==> config.mk <==
export PLATFORM = asap7
export DESIGN_NAME = tl_cmd_scheduler
export DESIGN_NICKNAME = d
export VERILOG_FILES = /design/src/rtl/tl_pkg.sv /design/src/rtl/tl_cmd_fifo.sv /design/src/rtl/tl_cmd_scheduler.sv
export SDC_FILE = /design/constraint.sdc
export NUM_CORES = 1
export LEC_CHECK = 0
export BUFFER_PORTS_ARGS = -buffer_cell BUFx2_ASAP7_75t_R
export CORE_AREA = 1 1 13.5 13.7
export CORNER = BC
export CTS_CLUSTER_DIAMETER = 8
export CTS_CLUSTER_SIZE = 14
export DETAILED_ROUTE_END_ITERATION = 6
export DIE_AREA = 0 0 14.5 14.7
export PLACE_DENSITY = 0.84
export SLEW_MARGIN = 30
export SYNTH_ARGS = -nofsm -noshare
export SYNTH_HDL_FRONTEND = slang
export SYNTH_HIERARCHICAL = 1
export SYNTH_MINIMUM_KEEP_SIZE = 0
export SYNTH_SLANG_ARGS = --single-unit
==> constraint.sdc <==
# times in ps, capacitances in fF
create_clock -name clk_i -period 450 [get_ports clk_i]
set_input_delay 90 -clock clk_i [delete_from_list [all_inputs] [get_ports clk_i]]
set_output_delay 90 -clock clk_i [all_outputs]
set_load 5 [all_outputs]
==> src/rtl/tl_pkg.sv <==
// -----------------------------------------------------------------------------
// tl_pkg
// Shared types for the traffic-lights command path: the command code enum,
// the {type,data} command word carried through the scheduler FIFO, the
// issuer state encoding and a legality helper.
// -----------------------------------------------------------------------------
package tl_pkg;

    typedef enum logic [2:0] {
        TL_TURN_ON         = 3'd0,
        TL_TURN_OFF        = 3'd1,
        TL_SET_UNCONTR     = 3'd2,
        TL_SET_GREEN_TIME  = 3'd3,
        TL_SET_RED_TIME    = 3'd4,
        TL_SET_YELLOW_TIME = 3'd5
    } tl_cmd_e;

    // Codes at or above this value have no meaning to the light controller.
    localparam logic [2:0] TL_CMD_ILLEGAL_MIN = 3'd6;

    // Raw 3-bit field rather than tl_cmd_e so illegal codes can be carried.
    typedef struct packed {
        logic [2:0]  cmd_type;
        logic [15:0] data;
    } tl_cmd_t;

    typedef enum logic [1:0] {
        TL_ST_IDLE  = 2'd0,
        TL_ST_ISSUE = 2'd1,
        TL_ST_GAP   = 2'd2
    } tl_iss_state_e;

    function automatic logic tl_is_legal(input logic [2:0] t);
        return t < TL_CMD_ILLEGAL_MIN;
    endfunction

endpackage

==> src/rtl/tl_cmd_fifo.sv <==
// -----------------------------------------------------------------------------
// tl_cmd_fifo
// Synchronous FIFO of tl_cmd_t with registered storage and occupancy count.
// Ports:
//   clk_i, srst_n_i   clock, synchronous active-low reset
//   flush_i           drop all entries (wins over push/pop)
//   push_i, din_i     write request / data (ignored when full)
//   pop_i, dout_o     read request / head entry (dout_o valid when !empty_o)
//   full_o, empty_o   status
//   level_o           current occupancy, 0..DEPTH
// -----------------------------------------------------------------------------
module tl_cmd_fifo
    import tl_pkg::*;
#(
    parameter int DEPTH = 4
) (
    input  logic                     clk_i,
    input  logic                     srst_n_i,
    input  logic                     flush_i,
    input  logic                     push_i,
    input  tl_cmd_t                  din_i,
    input  logic                     pop_i,
    output tl_cmd_t                  dout_o,
    output logic                     full_o,
    output logic                     empty_o,
    output logic [$clog2(DEPTH):0]   level_o
);
    localparam int AW = $clog2(DEPTH);

    tl_cmd_t       mem_q [DEPTH];
    logic [AW-1:0] wr_q, wr_d, rd_q, rd_d;
    logic [AW:0]   lvl_q, lvl_d;
    logic          do_push, do_pop;

    assign full_o  = (lvl_q == (AW+1)'(DEPTH));
    assign empty_o = (lvl_q == '0);
    assign do_push = push_i && !full_o;
    assign do_pop  = pop_i && !empty_o;
    assign dout_o  = mem_q[rd_q];
    assign level_o = lvl_q;

    // DEPTH is a power of two, so pointers wrap by plain overflow.
    always_comb begin
        wr_d  = wr_q + AW'(do_push);
        rd_d  = rd_q + AW'(do_pop);
        lvl_d = lvl_q + (AW+1)'(do_push) - (AW+1)'(do_pop);
        if (flush_i) begin
            wr_d  = '0;
            rd_d  = '0;
            lvl_d = '0;
        end
    end

    always_ff @(posedge clk_i) begin
        if (!srst_n_i) begin
            wr_q  <= '0;
            rd_q  <= '0;
            lvl_q <= '0;
        end else begin
            wr_q  <= wr_d;
            rd_q  <= rd_d;
            lvl_q <= lvl_d;
        end
    end

    // Storage needs no reset: entries are only read below the level count.
    always_ff @(posedge clk_i) begin
        if (do_push && !flush_i) mem_q[wr_q] <= din_i;
    end

endmodule

==> src/rtl/tl_cmd_scheduler.sv <==
// -----------------------------------------------------------------------------
// tl_cmd_scheduler
// Round-robin arbiter over REQ_NUM command sources feeding a small FIFO, and
// an issuer that drives the light controller with single-cycle command pulses
// separated by at least CMD_GAP idle cycles. Illegal codes are accepted,
// dropped and flagged on err_illegal_o.
// Optional feature macro: TL_CMD_OFF_PREEMPT_EN -- an accepted TURN_OFF
// flushes the FIFO, bypasses it and is issued at the next IDLE, cutting short
// any remaining gap.
// Ports:
//   clk_i, srst_n_i           clock, synchronous active-low reset
//   req_valid/type/data_i     per-requester command, held until accepted
//   req_ready_o               one-hot accept (or zero)
//   cmd_type/data/valid_o     command strobe to light controller
//   err_illegal_o             one-cycle pulse after an illegal accept
//   fifo_level_o              FIFO occupancy
// -----------------------------------------------------------------------------
module tl_cmd_scheduler
    import tl_pkg::*;
#(
    parameter int REQ_NUM    = 3,
    parameter int FIFO_DEPTH = 4,
    parameter int CMD_GAP    = 2
) (
    input  logic                            clk_i,
    input  logic                            srst_n_i,
    input  logic [REQ_NUM-1:0]              req_valid_i,
    input  logic [REQ_NUM-1:0][2:0]         req_type_i,
    input  logic [REQ_NUM-1:0][15:0]        req_data_i,
    output logic [REQ_NUM-1:0]              req_ready_o,
    output logic [2:0]                      cmd_type_o,
    output logic [15:0]                     cmd_data_o,
    output logic                            cmd_valid_o,
    output logic                            err_illegal_o,
    output logic [$clog2(FIFO_DEPTH):0]     fifo_level_o
);
    localparam int PW = $clog2(REQ_NUM);
    localparam int GW = 4;

    // ptr_q is where the next search starts, i.e. one past the last grant.
    logic [PW-1:0] ptr_q, ptr_d, gnt_idx;
    logic          gnt_found, hs, hs_legal, off_hs;
    tl_cmd_t       hs_cmd, fifo_dout, cmd_q, pend_q;
    logic          fifo_full, fifo_empty, fifo_push, fifo_pop;
    tl_iss_state_e state_q;
    logic [GW-1:0] gap_q;
    logic          cmd_valid_q, pend_v_q, err_q;

    always_comb begin
        logic [PW-1:0] idx;
        idx       = '0;
        gnt_found = 1'b0;
        gnt_idx   = '0;
        for (int i = 0; i < REQ_NUM; i++) begin
            idx = PW'((int'(ptr_q) + i) % REQ_NUM);
            if (!gnt_found && req_valid_i[idx]) begin
                gnt_found = 1'b1;
                gnt_idx   = idx;
            end
        end
    end

    // Ready is gated by reset so no handshake can complete during reset.
    assign hs = srst_n_i && gnt_found && !fifo_full;

    always_comb begin
        req_ready_o = '0;
        if (hs) req_ready_o[gnt_idx] = 1'b1;
    end

    assign hs_cmd   = '{cmd_type: req_type_i[gnt_idx], data: req_data_i[gnt_idx]};
    assign hs_legal = tl_is_legal(hs_cmd.cmd_type);
    assign ptr_d    = !hs ? ptr_q :
                      (gnt_idx == PW'(REQ_NUM - 1)) ? '0 : gnt_idx + PW'(1);

`ifdef TL_CMD_OFF_PREEMPT_EN
    assign off_hs = hs && (hs_cmd.cmd_type == 3'(TL_TURN_OFF));
`else
    assign off_hs = 1'b0;
`endif

    // A preempting TURN_OFF never enters the FIFO and blocks this cycle's pop,
    // so nothing queued ahead of it can slip out afterwards.
    assign fifo_push = hs && hs_legal && !off_hs;
    assign fifo_pop  = (state_q == TL_ST_IDLE) && !off_hs && !pend_v_q && !fifo_empty;

    tl_cmd_fifo #(.DEPTH(FIFO_DEPTH)) u_fifo (
        .clk_i    (clk_i),
        .srst_n_i (srst_n_i),
        .flush_i  (off_hs),
        .push_i   (fifo_push),
        .din_i    (hs_cmd),
        .pop_i    (fifo_pop),
        .dout_o   (fifo_dout),
        .full_o   (fifo_full),
        .empty_o  (fifo_empty),
        .level_o  (fifo_level_o)
    );

    always_ff @(posedge clk_i) begin
        if (!srst_n_i) begin
            ptr_q <= '0;
            err_q <= 1'b0;
        end else begin
            ptr_q <= ptr_d;
            err_q <= hs && !hs_legal;
        end
    end

    // Issuer: command register is cleared every cycle it is not being loaded,
    // which keeps type/data at zero outside the strobe.
    always_ff @(posedge clk_i) begin
        if (!srst_n_i) begin
            state_q     <= TL_ST_IDLE;
            gap_q       <= '0;
            cmd_q       <= '0;
            cmd_valid_q <= 1'b0;
            pend_v_q    <= 1'b0;
            pend_q      <= '0;
        end else begin
            cmd_valid_q <= 1'b0;
            cmd_q       <= '0;
            if (off_hs) begin
                pend_v_q <= 1'b1;
                pend_q   <= hs_cmd;
            end
            unique case (state_q)
                TL_ST_IDLE: begin
                    if (!off_hs) begin
                        if (pend_v_q) begin
                            cmd_q       <= pend_q;
                            cmd_valid_q <= 1'b1;
                            pend_v_q    <= 1'b0;
                            state_q     <= TL_ST_ISSUE;
                        end else if (!fifo_empty) begin
                            cmd_q       <= fifo_dout;
                            cmd_valid_q <= 1'b1;
                            state_q     <= TL_ST_ISSUE;
                        end
                    end
                end
                TL_ST_ISSUE: begin
                    if (CMD_GAP > 0) begin
                        state_q <= TL_ST_GAP;
                        gap_q   <= GW'(CMD_GAP - 1);
                    end else begin
                        state_q <= TL_ST_IDLE;
                    end
                end
                TL_ST_GAP: begin
                    // A pending TURN_OFF abandons the rest of the gap.
                    if (pend_v_q || gap_q == '0) state_q <= TL_ST_IDLE;
                    else                         gap_q   <= gap_q - GW'(1);
                end
                default: state_q <= TL_ST_IDLE;
            endcase
        end
    end

    assign cmd_type_o    = cmd_q.cmd_type;
    assign cmd_data_o    = cmd_q.data;
    assign cmd_valid_o   = cmd_valid_q;
    assign err_illegal_o = err_q;

endmodule

==> results of run 1 <==
-- layer usage --
| metal | wire [µm] | GRT usage (%) | up-vias |
|---|---|---|---|
| M1 | - | - | 2348 |
| M2 | 596 | 20.18 | 2963 |
| M3 | 738 | 17.92 | 346 |
| M4 | 174 | 3.443 | 28 |
| M5 | 25 | 2.124 | 0 |
| M6 | 0 | 0 | 0 |
| M7 | 0 | 0 | - |
-- flip-flops by register name (all words and copies together), names as in the netlist --
register / count
u_fifo/mem_q: 76
cmd_data_o: 16
gap_q: 4
cmd_type_o: 3
u_fifo/level_o: 3
ptr_q: 2
state_q: 2
u_fifo/rd_q: 2
u_fifo/wr_q: 2
cmd_valid_o: 1
err_illegal_o: 1
-- synth_stat cells (all sizes together) --
| cell | number | area share, % |
|---|---|---|
| XOR2 | 1 | 0.19 |
| AND3 | 73 | 7.7 |
| INV | 97 | 5.1 |
| OA211 | 23 | 3.2 |
| BUF | 51 | 6.4 |
| AO211 | 1 | 0.28 |
| XNOR2 | 5 | 0.96 |
| FA | 1 | 0.24 |
| DFFHQN | 112 | 39 |
| NOR2 | 26 | 2.7 |
| AOI21 | 21 | 2.9 |
| AND2 | 49 | 5.3 |
| OAI21 | 1 | 0.14 |
| OA31 | 2 | 0.52 |
| TIELO | 1 | 0.052 |
| OR3 | 4 | 0.42 |
| OR4 | 1 | 0.12 |
| OA21 | 28 | 3.4 |
| NAND2 | 45 | 4.9 |
| AOI211 | 3 | 0.63 |
| AO21 | 133 | 15 |
| NOR3 | 1 | 0.19 |
| AO221 | 1 | 0.17 |
| OR2 | 3 | 0.31 |
| AOI221 | 1 | 0.24 |
| AOI22 | 1 | 0.17 |
-- cells by family (layout without fill, tap and decap cells) --
logic type / Yosys count / in the layout / share of synthesized area [%]
simple gates: 202 / 202 / 21.70
compound gates: 215 / 215 / 26.33
fa+ha+maj: 1 / 1 / 0.2438
other cells: 1 / 2 / 0.05225
xor+xnor: 6 / 6 / 1.149
buf+inv: 148 / 209 / 11.51
flops: 112 / 112 / 39.01
-- power by group through the flow --
stage          combinational [µW]  clock [µW]  sequential (µW)
3_5_place_dp                  241           0              509
5_1_grt                       254         277              496
2_1_floorplan                 219           0              505
4_1_cts                       243         267              493
3_3_place_gp                  237           0              508
6_report                      243         266              493
-- cells in the final DEF, fill, tap and decap left out, types with 4 or more instances in the layout --
master and instances:
AND3x2 4, OR3x1 4, OA21x2 28, INVx1 94, DFFHQNx1 111, BUFx3 7, AOI21x1 21, OA211x2 23
BUFx4 9, AO21x1 91, XNOR2x2 5, AND2x2 46, NOR2x1 26, AO21x2 42, AND3x1 69, BUFx2 88
NAND2x1 42
-- per-stage QoR --
step	hold WS, ps	power, µW	instance area [µm²]
after floorplan	43.36	724.8	83.76
after global placement	44.35	744.4	88.28
after detailed placement	44.62	750.5	88.28
after CTS	45.73	1003	90.95
after global routing	46.37	1027	90.95
final	45.67	1003	90.95
-- worst max-delay path: cells and delay by family, from the launching register on --
kind	cells	cell delay (ps)
buffers and inverters	3	57
flip-flops	1	51
AND/OR/NAND/NOR	2	49
AO/OA/AOI/OAI	1	31
-- layout make-up --
cell class / count / area (µm²)
tap: 92 / 2.683
sequential: 112 / 32.67
fill: 778 / 63.98
tie: 2 / 0.08748
multi-input combinational: 424 / 41.38
timing repair buffer: 96 / 7.173
inverter: 97 / 4.287
clock inverter: 4 / 0.6415
clock buffer: 12 / 2.027
-- worst min-delay path by stage --
stage,from,end,slack (ps),cells past startpoint
3_3_place_gp,u_fifo/mem_q[1][3],u_fifo/mem_q[1][3],44,2
3_5_place_dp,u_fifo/mem_q[1][1],u_fifo/mem_q[1][1],45,2
4_1_cts,u_fifo/mem_q[1][1],u_fifo/mem_q[1][1],46,2
6_report,u_fifo/mem_q[1][1],u_fifo/mem_q[1][1],46,2
5_1_grt,u_fifo/mem_q[1][1],u_fifo/mem_q[1][1],46,2
2_1_floorplan,u_fifo/mem_q[1][0],u_fifo/mem_q[1][0],43,2
==> impl_results.md, run 1 <==
* Clk sink count at 112
* Gr usage total at under 10%
* PortBufs at 88
* Switch Pwr at 276.0 µW
* Fin nets at roughly 810
* Setup Slack @ Placement at 79.19 ps
* Register area share after synthesis at 39.01%
* Status: complete, no violations
* CP max-delay cell: DFFHQNx1
* CTS clock-pin slew for the worst setup and hold paths at 25 ps
* Antenna viol nets, final at 0
* Routed vias at ~5.7k
* Initial DRC Count at 137
* Fin crit share at 73.92%
* Layout Utilization at 58.71%
* Dpl cells at 823
* Critical Path End: req_ready_o[0]
* Worst Setup SP: ptr_q[1]
* Dpl hpwl at 1.102 mm
* Max clock buf depth at 2
* TritonCTS Buffers at 9
* Worst Setup Slack, final at 117.4 ps
* Slowest stage delay, CP at 51 ps
* Flop pwr share at 49.2%
* Max-Cap Viols at 0
* Mapped Area at 83.72 µm²
* Final setup fails at 0
* Max-slew headroom at a little under half
* Postcts setup bufs at 0
* CP endpoint kind: output pin
* Logic gate share of total power at 24.3%
* Cells after Synth at roughly 690
* Routed WL at 1.535 mm
* Area of the core at 154.9 µm²
* Final setup TNS at 0 ps
* Fmax at 3006 MHz
* Final Hold Fails at 0
* Die H at 14.70 µm
* Non-filler instance count after layout at 839
* Vias per cell at 6.776
* Pint at just over 700 µW
* Clock latency on the worst-skew pair at 51 ps
* DR WL/cell at 1.830 µm
* Final Wtd Congestion at 0.5431
* Syn-to-layout area delta at 8.639%
* VDD IR-drop max at 2.904 mV
* Die W at ~15 µm
* Worst R2R Path Depth at 8
* Mean Syn Cell Area at 0.1222 µm²
* Largest net degree at the start of global routing at 43
* Resized Gates After CTS at 0
* Worst hold path type: flip-flop to flip-flop
* Antenna Cells at 0
* CP required at 360 ps
* Drc violations at 0
* Root Driver: BUFx4
* Reg2reg setup slack at 126 ps
* Worst clock skew at 3.916 ps
* Vias in the first global route at 5366
* Drt pass-1 iters at 4
* Seq cells post-synth at 112
* Overflow after GRT at 0
* Worst slew pin tran at 170.4 ps
* Crit path DAT at 243 ps
* FF-to-FF End: u_fifo/mem_q[1][12]
* Share of cells above drive strength 1 at 37.08%
* Critical register-to-register path startpoint: u_fifo/level_o[1]
* Top-level port count at slightly below 90
* H-tree Lvls at 3
* Number of library cell types mapped by synthesis at 35
* Initial core utilization at 54.04%
* Crit Path Class: flip-flop to output pin
* Synth Warn # at 33
* Switching share of power at 27.52%
* CTS tree: built
* Minimum clock period at ~330 ps
* Pleak at ~0.057 µW
* Die area at 213.2 µm²
* Setup crit start kind: flip-flop
* First-pass GRT wire length at 2.496 mm
* Site row count at 46
* Clock network power share at a little over a quarter
* CTS hold repair buffers at 0
* CP max FO at 15
* RSZ-0062 raised after global routing: no
* PwrDens at 11020 nW/µm²
* Slew Limit Fails at 0
* CP cell instances: INVx2 > OR3x1 > AO21x1 > BUFx3 > AND3x1 > BUFx2
No activity file was read; power rests on OpenSTA's default activity.
==> run 2: changes to the inputs <==
--- a/config.mk
+++ b/config.mk
@@ -6,13 +6,13 @@
 export NUM_CORES = 1
 export LEC_CHECK = 0
 export BUFFER_PORTS_ARGS = -buffer_cell BUFx2_ASAP7_75t_R
-export CORE_AREA = 1 1 13.5 13.7
+export CORE_AREA = 1 1 13.7 13.9
 export CORNER = BC
 export CTS_CLUSTER_DIAMETER = 8
 export CTS_CLUSTER_SIZE = 14
 export DETAILED_ROUTE_END_ITERATION = 6
-export DIE_AREA = 0 0 14.5 14.7
-export PLACE_DENSITY = 0.84
+export DIE_AREA = 0 0 14.7 14.9
+export PLACE_DENSITY = 0.85
 export SLEW_MARGIN = 30
 export SYNTH_ARGS = -nofsm -noshare
 export SYNTH_HDL_FRONTEND = slang
==> constraint.sdc (replaced) <==
# times in ps, capacitances in fF
create_clock -name clk_i -period 300 [get_ports clk_i]
set_input_delay 60 -clock clk_i [delete_from_list [all_inputs] [get_ports clk_i]]
set_output_delay 60 -clock clk_i [all_outputs]
set_load 5 [all_outputs]
==> run 2 against run 1 <==
  * Hold slack worse by 0.30 ps
  * First-iteration DRC count down 12%
  * Sequential share of layout area down 0.15 points
  * Highest routed layer unchanged
  * Register-to-register slack worse by 100 ps
  * Die area up 2.8%
  * Worst setup slack worse by 100 ps
  * Critical endpoint unchanged
  * Clock power up 12%
  * Clock skew down 0.11 ps
  * Wire length down 3.6%
  * Clock-buffer cell count up 1
==> impl_results.md, run 2 (synthesis gave the netlist of run 1 again) <==
* Status: complete, no violations
* Gr usage total at between 8 and 9%
* Final Wtd Congestion at 0.5439
* Vias in the first global route at 5225
* Crit Path Class: flip-flop to output pin
* Fillers at 822
* Worst clock skew at 3.804 ps
* Dpl cells at 837
* Non-filler instance count after layout at 852
* Final Hold Fails at 0
* Fin nets at 817
* DR WL/cell at 1.736 µm
* CP cell instances: INVx2 > OR3x1 > AO21x1 > BUFx3 > AND3x1 > BUFx2
* H-tree Lvls at 3
* Top-level port count at 89
* Logic gate share of total power at a little over a quarter
* Commonest non-fill, non-tap cells in the layout: DFFHQNx1, INVx1, AO21x1, BUFx2, AND3x1
* Multi-input gate area at around 41 µm²
* Dpl hpwl at 1.035 mm
* Pleak at 0.05768 µW
* CP endpoint kind: output pin
* Largest net degree at the start of global routing at 41
* Switch Pwr at 387.6 µW
* PwrDens at 15390 nW/µm²
* Reg with most FFs: u_fifo/mem_q
* Clk sink count at 112
* Highest routed layer: M5
* CP max-delay cell: DFFHQNx1
* Site row count at 47
* Antenna viol nets, final at 0
* M3 WL at 696 µm
* Die W at 14.70 µm
* First-pass GRT wire length at roughly 2.4 mm
* Pint at 1018 µW
* Die H at 14.90 µm
* Wire length on M2 at 581 µm
* Crit path DAT at 223 ps
* PortBufs at 88
* Resized Gates After CTS at 0
* Max clock buf depth at 2
* Postcts setup bufs at 0
* Layout Utilization at 56.96%
* Hold slack at 45.37 ps
* Drc violations at 0
* Flop pwr share at 52.5%
* Routed WL at around 1.5 mm
* Total power at 1405 µW
* Slew Limit Fails at 0
* Final setup fails at 0
* Worst hold path type: flip-flop to flip-flop
* CTS clock-pin slew for the worst setup and hold paths at 22 ps
* Die area at between 200 and 250 µm²
* Drt pass-1 iters at 3
* Max-slew headroom at 70.37%
* Setup crit start kind: flip-flop
* Max-Cap Viols at 0
* Clock network power share at 21.2%
* CP required at 240 ps
* Fin crit share at between 90% and 100%
* Fmax at 3540 MHz
* CTS tree: built
* Worst slew pin tran at 94.81 ps
* Area of the core at 160.4 µm²
* Initial core utilization at between 50% and 60%
* RSZ-0062 raised after global routing: no
* Share of cells above drive strength 1 at 37.99%
* Clock latency on the worst-skew pair at 50 ps
* Antenna Cells at 0
* CTS hold repair buffers at 0
* Minimum clock period at 282.5 ps
* CP max FO at 18
* VDD IR-drop max at approximately 4 mV
* M4 WL post-DR at 175 µm
* Syn-to-layout area delta at 9.109%
* Setup Slack @ Placement at 1.120 ps
* Slowest stage delay, CP at roughly 50 ps
* Number of flip-flops in the largest register at 76
* Vias per cell at 6.621
* Initial DRC Count at 120
* FF/Latch Area at 32.67 µm²
* Overflow after GRT at 0
* TritonCTS Buffers at 9
* Worst Setup Slack, final at 17.48 ps
* Root Driver: BUFx4
* Routed vias at 5641
* Commonest non-fill, non-tap cell in the layout: DFFHQNx1
* Switching share of power at 27.58%
==> run 2: path summary, 6_finish.rpt <==
check / start / end / slack [ps] / cells after the start
worst max-delay path: ptr_q[1] / req_ready_o[0] / 17 / 6
worst min-delay path: u_fifo/mem_q[1][14] / u_fifo/mem_q[1][14] / 45 / 2
worst max register to register: ptr_q[0] / u_fifo/mem_q[1][9] / 25 / 10
worst min register to register: u_fifo/mem_q[1][14] / u_fifo/mem_q[1][14] / 45 / 2
==> run 2: power by group through the flow <==
stage               sequential, µW  combinational (µW)  clock [µW]
global placement               761                 364           0
detailed placement             763                 367           0
floorplan                      758                 330           0
finish                         738                 369         298
CTS                            738                 368         300
global route                   742                 385         316
==> run 2: per-stage QoR <==
step                cell area, µm²  setup TNS (ps)
finish                       91.34               0
global route                 91.34               0
CTS                          91.34               0
detailed placement           89.74               0
global placement             89.74               0
floorplan                    83.89          -13.53
==> run 2: layout make-up <==
cell class,instances,area share [%]
tie,2,0.09577
timing repair buffer,108,9.322
inverter,97,4.693
tap,94,3.001
multi-input combinational,424,45.36
sequential,112,35.77
clock inverter,2,0.1596
clock buffer,13,1.596
==> run 2: per-layer routing <==
layer  up-vias  track usage (%)
M7           -                0
M6           0                0
M5           0            1.972
M4          30            4.263
M3         301            16.25
M2        2939            18.76
M1        2371                -
==> run 2: critical path, delay by kind of cell, from the launching register on <==
kind | cells | cell delay (ps)
DFF | 1 | 50
buffers and inverters | 3 | 55
AOI/OAI and AO/OA | 1 | 22
and+or+nand+nor | 2 | 43
==> run 3: changes to the inputs <==
--- a/config.mk
+++ b/config.mk
@@ -13,7 +13,7 @@
 export DETAILED_ROUTE_END_ITERATION = 6
 export DIE_AREA = 0 0 14.7 14.9
 export PLACE_DENSITY = 0.85
-export SLEW_MARGIN = 30
+export SLEW_MARGIN = 0
 export SYNTH_ARGS = -nofsm -noshare
 export SYNTH_HDL_FRONTEND = slang
 export SYNTH_HIERARCHICAL = 1
==> constraint.sdc (replaced) <==
# times in ps, capacitances in fF
create_clock -name clk_i -period 300 [get_ports clk_i]
set_input_delay 60 -clock clk_i [delete_from_list [all_inputs] [get_ports clk_i]]
set_output_delay 60 -clock clk_i [all_outputs]
set_load 0.5 [all_outputs]
==> run 3 against run 2 <==
  * Design area increased by 0.29%
  * Largest cell class unchanged
  * Highest routed layer unchanged
  * First-iteration DRC count increased by 46%
  * Largest power group unchanged
  * Register-to-register slack is essentially flat
  * Core utilization rose by 0.16 points
  * Hold slack barely moved
  * Clock power is 13% higher
  * Non-clock buffer count unchanged
==> impl_results.md, run 3 (synthesis gave the netlist of run 1 again) <==
* DR WL/cell at 1.764 µm
* Status: complete, no violations
* Dpl hpwl at approximately 1.1 mm
* Antenna Cells at 0
* Fmax at 3576 MHz
* Vias per cell at 6.706
* Die H at 14.90 µm
* CTS tree: built
* Fin crit share at slightly above 90%
* Non-filler instance count after layout at 853
* Final Wtd Congestion at 0.5471
* Worst clock skew at around 4.9 ps
* RSZ-0062 raised after global routing: no
* Top-level port count at 89
* Layout Utilization at 57.13%
* Initial DRC Count at 175
* Final Hold Fails at 0
* Minimum clock period at 279.7 ps
* PortBufs at 88
* Clk sink count at 112
* Gr usage total at ~8.5%
* Die W at 14.70 µm
* Clock latency on the worst-skew pair at 51 ps
* Site row count at 47
* Final setup TNS at 0 ps
* M3 WL at 715 µm
* First-pass GRT wire length at 2.459 mm
* Overflow after GRT at 0
* Drc violations at 0
* Dpl cells at 837
* Setup crit start kind: flip-flop
* TritonCTS Buffers at 9
* CTS clock-pin slew for the worst setup and hold paths at between 20 and 25 ps
* Area of the core at about 160 µm²
* Max-Cap Viols at 0
* Crit Path Class: flip-flop to output pin
* Pleak at 0.05789 µW
* Postcts setup bufs at 0
* Fin nets at 818
* Resized Gates After CTS at 0
* Worst hold path type: flip-flop to flip-flop
* Routed WL at 1.505 mm
* H-tree Lvls at 3
* Commonest non-fill, non-tap cell in the layout: DFFHQNx1
* VDD IR-drop max at between 3 and 4 mV
* Share of cells above drive strength 1 at 37.94%
* Initial core utilization at 52.21%
* Max-slew headroom at 77.60%
* Reg with most FFs: u_fifo/mem_q
* Worst slew pin tran at 71.68 ps
* Post-placement cell area at 89.56 µm²
* Wire length on M2 at 577 µm
* Crit path DAT at around 220 ps
* PwrDens at between 15000 and 20000 nW/µm²
* M4 WL post-DR at 188 µm
* Largest net degree at the start of global routing at 48
* Vias in the first global route at 5320
* Fillers at 835
* Final Cell Area at around 92 µm²
* Final setup fails at 0
* Commonest non-fill, non-tap cells in the layout: DFFHQNx1, INVx1, AO21x1, BUFx2, AND3x1
* Number of flip-flops in the largest register at 76
* Slew Limit Fails at 0
* Drt pass-1 iters at 3
* CP max FO at 18
* Root Driver: BUFx4
* CP required at 240 ps
* Antenna viol nets, final at 0
* Max clock buf depth at 2
* Routed vias at roughly 5.7k
* CTS hold repair buffers at 0
* Die area at 219.0 µm²
* Syn-to-layout area delta at 9.422%
* CP endpoint kind: output pin
==> run 3: changes by cell type in the layout (fill, tap and decap cells not counted) <==
cell / before / now
AOI21x1: 21 / 22
BUFx2: 89 / 90
BUFx24: 0 / 1
BUFx3: 14 / 17
BUFx4f: 2 / 1
BUFx6f: 6 / 3
INVx3: 2 / 1
==> run 3: report_power, final <==
| group | leakage [µW] | switching, µW | total [µW] | internal (µW) |
|---|---|---|---|---|
| combinational | 0.0388 | 156 | 362 | 207 |
| sequential | 0.0175 | 46.8 | 738 | 691 |
| clock | 0.00159 | 179 | 336 | 157 |
==> run 3: final timing paths <==
path | start | endpoint | slack (ps) | cells past startpoint
setup / recovery | ptr_q[0] | req_ready_o[0] | 20 | 6
hold / removal | u_fifo/mem_q[1][16] | u_fifo/mem_q[1][16] | 45 | 2
setup reg to reg | ptr_q[0] | u_fifo/level_o[2] | 24 | 11
hold reg to reg | u_fifo/mem_q[1][16] | u_fifo/mem_q[1][16] | 45 | 2
==> run 3: layout make-up <==
class	instances	area, µm²	share of cell area (%)
multi-input combinational	425	41.55	45.36
sequential	112	32.67	35.67
timing repair buffer	108	8.340	9.104
inverter	97	4.287	4.679
tap	94	2.741	2.992
clock buffer	14	1.852	2.021
tie	2	0.08748	0.09550
clock inverter	1	0.07290	0.07958
==> run 3: critical path, stage by stage, from the launching register on <==
cell and delay [ps]:
DFFHQNx1 53, INVx1 11, OA21x2 17, AO21x1 20, BUFx3 26, AND3x1 23
BUFx2 14
==> run 3: stage by stage <==
step,total power (µW),hold WS [ps],setup WS [ps]
2_1_floorplan,1082,43.36,-11.22
3_3_place_gp,1117,44.36,2.918
3_5_place_dp,1122,44.61,-0.9050
4_1_cts,1436,45.29,6.190
5_1_grt,1474,46.48,12.13
6_report,1437,45.41,20.33
==> run 3: layer usage <==
layer	global-route usage (%)	vias to the layer above	part of all wire, %
M7	0	-	0
M6	0	0	0
M5	1.897	0	1.5
M4	3.877	31	12
M3	16.08	369	48
M2	19.59	2945	38
M1	-	2375	-
